## src/rtl/parking_slot_ctrl.sv

```systemverilog
// Parking slot sequencing controller: grants free slots, stores check-in times, releases slots and
// drives the barrier pulse. Define PARK_FEE_EN to add the saturating fee output.
module parking_slot_ctrl #(
  parameter int NSLOT    = 6,
  parameter int TW       = 11,
  parameter int GATE_CYC = 4,
  parameter int FEE_RATE = 2
) (
  input  logic             clk,
  input  logic             rst_n,
  input  logic [TW-1:0]    timer,
  input  logic             entry_req,
  input  logic             exit_req,
  input  logic [3:0]       exit_slot,
  output logic             entry_ack,
  output logic             entry_rej,
  output logic [3:0]       entry_slot,
  output logic             exit_ack,
  output logic             exit_err,
  output logic [TW-1:0]    elapsed,
  output logic [NSLOT-1:0] occupied,
  output logic             full,
  output logic             gate_open,
  output logic [15:0]      fee
);

  localparam int CW = $clog2(GATE_CYC + 1);

  typedef enum logic [1:0] {IDLE, ENTRY, EXIT, GATE} state_t;

  state_t           state_q, state_d;
  logic [CW-1:0]    gate_cnt_q, gate_cnt_d;
  logic [NSLOT-1:0] occupied_q, occupied_d;
  logic [TW-1:0]    t_in_q [NSLOT];
  logic [TW-1:0]    t_in_d [NSLOT];
  logic [3:0]       entry_slot_q, entry_slot_d;
  logic [TW-1:0]    elapsed_q, elapsed_d;
  logic             entry_ack_q, entry_ack_d;
  logic             entry_rej_q, entry_rej_d;
  logic             exit_ack_q, exit_ack_d;
  logic             exit_err_q, exit_err_d;
  logic             gate_open_q, gate_open_d;

  logic [3:0]       free_id;
  logic             exit_hit;
  logic [TW-1:0]    exit_t_in;

  assign full = &occupied_q;

  // Lowest free slot id (0 when full) and lookup of the slot presented at the exit.
  always_comb begin
    free_id   = '0;
    exit_hit  = 1'b0;
    exit_t_in = '0;
    for (int i = NSLOT - 1; i >= 0; i--) begin
      if (!occupied_q[i]) free_id = 4'(i + 1);
    end
    for (int i = 0; i < NSLOT; i++) begin
      if (exit_slot == 4'(i + 1)) begin
        exit_hit  = occupied_q[i];
        exit_t_in = t_in_q[i];
      end
    end
  end

  // NOTE: every signal gets a default before the case so no path leaves it unassigned (no latches).
  always_comb begin
    state_d      = state_q;
    gate_cnt_d   = gate_cnt_q;
    occupied_d   = occupied_q;
    t_in_d       = t_in_q;
    entry_slot_d = entry_slot_q;
    elapsed_d    = elapsed_q;
    entry_ack_d  = 1'b0;
    entry_rej_d  = 1'b0;
    exit_ack_d   = 1'b0;
    exit_err_d   = 1'b0;
    gate_open_d  = 1'b0;

    unique case (state_q)
      IDLE: begin
        if (exit_req)       state_d = EXIT;
        else if (entry_req) state_d = ENTRY;
      end
      ENTRY: begin
        if (!full) begin
          for (int i = 0; i < NSLOT; i++) begin
            if (free_id == 4'(i + 1)) begin
              occupied_d[i] = 1'b1;
              t_in_d[i]     = timer;
            end
          end
          entry_slot_d = free_id;
          entry_ack_d  = 1'b1;
          gate_cnt_d   = '0;
          state_d      = GATE;
        end else begin
          entry_rej_d = 1'b1;
          state_d     = IDLE;
        end
      end
      EXIT: begin
        if (exit_hit) begin
          // Modulo-2^TW subtraction absorbs a single timer wrap.
          elapsed_d = timer - exit_t_in;
          for (int i = 0; i < NSLOT; i++) begin
            if (exit_slot == 4'(i + 1)) occupied_d[i] = 1'b0;
          end
          exit_ack_d = 1'b1;
          gate_cnt_d = '0;
          state_d    = GATE;
        end else begin
          exit_err_d = 1'b1;
          state_d    = IDLE;
        end
      end
      GATE: begin
        gate_open_d = 1'b1;
        gate_cnt_d  = gate_cnt_q + CW'(1);
        if (gate_cnt_q == CW'(GATE_CYC - 1)) state_d = IDLE;
      end
      default: state_d = IDLE;
    endcase
  end

  // NOTE: sequential state uses non-blocking assignments only, so all flops update together.
  always_ff @(posedge clk or negedge rst_n) begin
    if (!rst_n) begin
      state_q      <= IDLE;
      gate_cnt_q   <= '0;
      occupied_q   <= '0;
      // NOTE: the time store is reset explicitly because stored times are defined as 0 after reset.
      for (int i = 0; i < NSLOT; i++) t_in_q[i] <= '0;
      entry_slot_q <= '0;
      elapsed_q    <= '0;
      entry_ack_q  <= 1'b0;
      entry_rej_q  <= 1'b0;
      exit_ack_q   <= 1'b0;
      exit_err_q   <= 1'b0;
      gate_open_q  <= 1'b0;
    end else begin
      state_q      <= state_d;
      gate_cnt_q   <= gate_cnt_d;
      occupied_q   <= occupied_d;
      t_in_q       <= t_in_d;
      entry_slot_q <= entry_slot_d;
      elapsed_q    <= elapsed_d;
      entry_ack_q  <= entry_ack_d;
      entry_rej_q  <= entry_rej_d;
      exit_ack_q   <= exit_ack_d;
      exit_err_q   <= exit_err_d;
      gate_open_q  <= gate_open_d;
    end
  end

`ifdef PARK_FEE_EN
  logic [15:0]    fee_q, fee_d;
  logic [TW+15:0] fee_prod;

  always_comb begin
    fee_prod = (TW + 16)'(elapsed_d) * (TW + 16)'(FEE_RATE);
    fee_d    = fee_q;
    if (state_q == EXIT && exit_hit) begin
      fee_d = (|fee_prod[TW+15:16]) ? 16'hFFFF : fee_prod[15:0];
    end
  end

  always_ff @(posedge clk or negedge rst_n) begin
    if (!rst_n) fee_q <= '0;
    else        fee_q <= fee_d;
  end

  assign fee = fee_q;
`else
  assign fee = 16'h0000;
`endif

  assign entry_ack  = entry_ack_q;
  assign entry_rej  = entry_rej_q;
  assign entry_slot = entry_slot_q;
  assign exit_ack   = exit_ack_q;
  assign exit_err   = exit_err_q;
  assign elapsed    = elapsed_q;
  assign occupied   = occupied_q;
  assign gate_open  = gate_open_q;

endmodule

```

## config.mk

```make
export PLATFORM = ihp-sg13g2
export DESIGN_NAME = parking_slot_ctrl
export DESIGN_NICKNAME = d
export VERILOG_FILES = /design/src/rtl/parking_slot_ctrl.sv
export SDC_FILE = /design/constraint.sdc
export NUM_CORES = 1
export LEC_CHECK = 0
export BUFFER_PORTS_ARGS = -buffer_cell sg13g2_buf_2
export CAP_MARGIN = 25
export CELL_PAD_IN_SITES_DETAIL_PLACEMENT = 1
export CELL_PAD_IN_SITES_GLOBAL_PLACEMENT = 2
export CORE_ASPECT_RATIO = 0.7
export CORE_UTILIZATION = 40
export CTS_CLUSTER_DIAMETER = 150
export CTS_CLUSTER_SIZE = 6
export DETAILED_ROUTE_END_ITERATION = 16
export PLACE_DENSITY_LB_ADDON = 0.2
export SETUP_SLACK_MARGIN = 0.15
export SYNTH_ARGS = -nofsm -noshare
export SYNTH_HDL_FRONTEND = slang
export SYNTH_SLANG_ARGS = --single-unit
```

## constraint.sdc

```tcl
create_clock -name clk -period 3 [get_ports clk]
set_input_delay 0.6 -clock clk [delete_from_list [all_inputs] [get_ports clk]]
set_output_delay 0.6 -clock clk [all_outputs]
set_load 0.05 [all_outputs]
```

==> qor.json <==
{
  "status": "finished, violations left",
  "failed_checks": "max-fanout violations",
  "initial_utilization": 0.407,
  "final_layout_size_suffix_gt1_frac": 0.135,
  "worst_hold_startpoint": "elapsed[8]",
  "yosysUniqueCellTypes": 35,
  "die-width_um": 216,
  "cts_root_buffer": "buf_8",
  "initialDrtViolationCount": 219,
  "detailedPlacementHpwl_mm": 14.6,
  "rsz_0062_raised_after_global_routing": "no",
  "critPathLaunchType": "primary input",
  "syn-cell-area_mm2": 0.00914,
  "worst_slew_margin_relative_to_its_limit": 0.700,
  "timing.setup.tns_ns": 0,
  "worstHoldPathType": "reg -> reg",
  "num_rows": 33,
  "wirelength_mm": 18.7,
  "grt_pass1_vias": 4193,
  "place.gp.congestion": 0.480,
  "wire_length_of_the_first_global_routing_pass_mm": 29.0,
  "crit-reg2reg-launch": "t_in_q[23]",
  "ant_nets": 0,
  "leakage_nw": 780,
  "antenna_cells": 0,
  "worst-endpoint-required_ns": 3.17,
  "tritoncts_num_sinks": 96,
  "ioPinCount": 62,
  "reported_max_cap_violation_count": 0,
  "fin_worst_skew_ns": 0.00550,
  "tritoncts": "done",
  "die_height_um": 161,
  "grt.overflow.total": 0,
  "cellPowerDensity_mw_per_mm2": 494,
  "worst_pin_slew_ns": 0.752,
  "layout_setup_ws_ns": 0.525,
  "grt_max_degree": 17,
  "period_share": 0.825,
  "post-cts-setup-buffer-count": 0,
  "dpl_worst_slack_ns": 0.190,
  "holdBufCountCts": 0,
  "filler_cell_count": 1459,
  "top_library_cells_by_usage_in_the_layout_fill_and_taps_aside": "dfrbpq_1 (96), mux2_1 (74), buf_1 (53)",
  "worst_skew_pair.late_latency_ns": 0.30,
  "finalSetupViolations": 0,
  "cts_htree_levels": 4,
  "critPathMaxFanout": 8,
  "detail_route.vias_per_cell": 6.63,
  "drt_pass1_iterations": 4,
  "tap_cells": 0,
  "period_minus_slack_ns": 2.47,
  "rrSetupSlack_ns": 0.89,
  "commonest_non_fill_non_tap_cell_in_the_layout": "dfrbpq_1",
  "fmax_ghz": 0.404,
  "ys_warn_count": 1,
  "route.detailed.drc": 0,
  "global_route.usage.total": 0.0736,
  "routed-via-count": 3735,
  "cts_repair_resize_count": 0,
  "final_max_slew_viol_count": 0,
  "syn2layout_area_growth_pct": 12.6,
  "numCtsBuffers": 17,
  "die-area_mm2": 0.0348,
  "path_class": "in -> reg",
  "nNetsFinal": 584,
  "timing_hold_violations_final": 0,
  "clkSlewWorstSetupHoldPaths_ns": 0.03,
  "postSynthCellCount": 487,
  "port_buffers": 44,
  "postSynthRegisterBits": 96,
  "ys_seq_area_frac": 0.515,
  "drv_fanout": 1,
  "post_drt_wl_per_cell_um": 33.2,
  "worst_ep_arrival_time_ns": 2.64,
  "endpoint_kind": "flip-flop",
  "vdd_ir_drop_max_uv": 5410,
  "cts-root-to-sink-buffers": 2,
  "synth-main-ff-cell": "dfrbpq_1",
  "cp-startpoint": "exit_slot[0]",
  "seq_area_mm2": 0.00470,
  "area_occupied_by_multi_input_gates_mm2": 0.00379,
  "post_synth.cell_area_avg_um2": 18.8,
  "antenna_violations_before_repair": 0,
  "core_area_mm2": 0.0225
}
## layout make-up
class,count,area share
clock buffers,17,0.0728
inverters,16,0.00846
multi-input cells,314,0.368
flip-flops and latches,96,0.457
tie cells,17,0.0120
repair buffers,103,0.0815
## per-stage QoR
step | hold slack [ns] | cells | power, mW | util | instance area [µm²]
3_3_place_gp | 0.272 | 546 | 3.91 | 0.425 | 9540
2_1_floorplan | 0.263 | 503 | 3.57 | - | 9250
5_1_grt | 0.305 | 563 | 5.31 | 0.458 | 10300
6_report | 0.278 | 563 | 5.08 | 0.458 | 10300
3_5_place_dp | 0.275 | 546 | 3.93 | 0.425 | 9540
4_1_cts | 0.284 | 563 | 5.13 | 0.458 | 10300
## cells by family (layout without fill, tap and decap cells)
kind of cell	after synthesis	in the layout	synth area share
AO/OA/AOI/OAI	85	85	0.0956
XOR/XNOR	19	19	0.0302
buffers and inverters	76	136	0.0699
flip-flops	96	96	0.515
multiplexers	74	74	0.147
other	1	17	0.000794
AND/OR/NAND/NOR	136	136	0.142
## power breakdown
group	internal, mW	switching [mW]
logic	0.513	0.696
registers	2.49	0.208
clock network	0.797	0.380
## cells in the mapped netlist (8+ instances only)
cell	number	share of area
a21oi_1	14	0.014
a22oi_1	27	0.032
and2_1	9	0.0089
buf_1	51	0.041
dfrbpq_1	96	0.51
inv_1	16	0.0095
mux2_1	74	0.15
nand2_1	30	0.024
nand3_1	11	0.011
nand3b_1	8	0.011
nor2_1	21	0.017
nor2b_1	11	0.011
o21ai_1	32	0.032
or2_1	8	0.0079
xnor2_1	12	0.019
## per-layer routing
| layer | GRT usage | wire, µm | up-vias |
|---|---|---|---|
| Metal2 | 0.162 | 9010 | 1813 |
| Metal3 | 0.134 | 9550 | 30 |
| Metal4 | 0.000755 | 163 | 0 |
| Metal5 | 0 | 0 | - |
| Metal1 | - | - | 1892 |
## registers in the layout, summed over array words and instances (netlist names)
name,count
t_in_q,66
elapsed,11
occupied,6
entry_slot,3
gate_cnt_q,3
state_q,2
entry_ack,1
entry_rej,1
exit_ack,1
exit_err,1
gate_open,1
## worst paths after layout
kind	endpoint	depth (start not counted)
setup reg to reg	elapsed[9]	12
hold reg to reg	elapsed[8]	2
hold / removal	elapsed[8]	2
setup / recovery	elapsed[9]	13
min in group asynchronous	occupied[4]	2
max in group asynchronous	t_in_q[26]	4
## worst max-delay path, stage by stage
cell	delay, ns
buf_2	0.09
buf_1	0.14
nor2b_1	0.27
nor2b_1	0.36
a22oi_1	0.12
and3_1	0.14
nor2_1	0.14
nor4_2	0.13
buf_1	0.12
nor4_1	0.19
nor4_2	0.12
a22oi_1	0.11
nand4_1	0.11
Power figures use the tool's default switching activity.
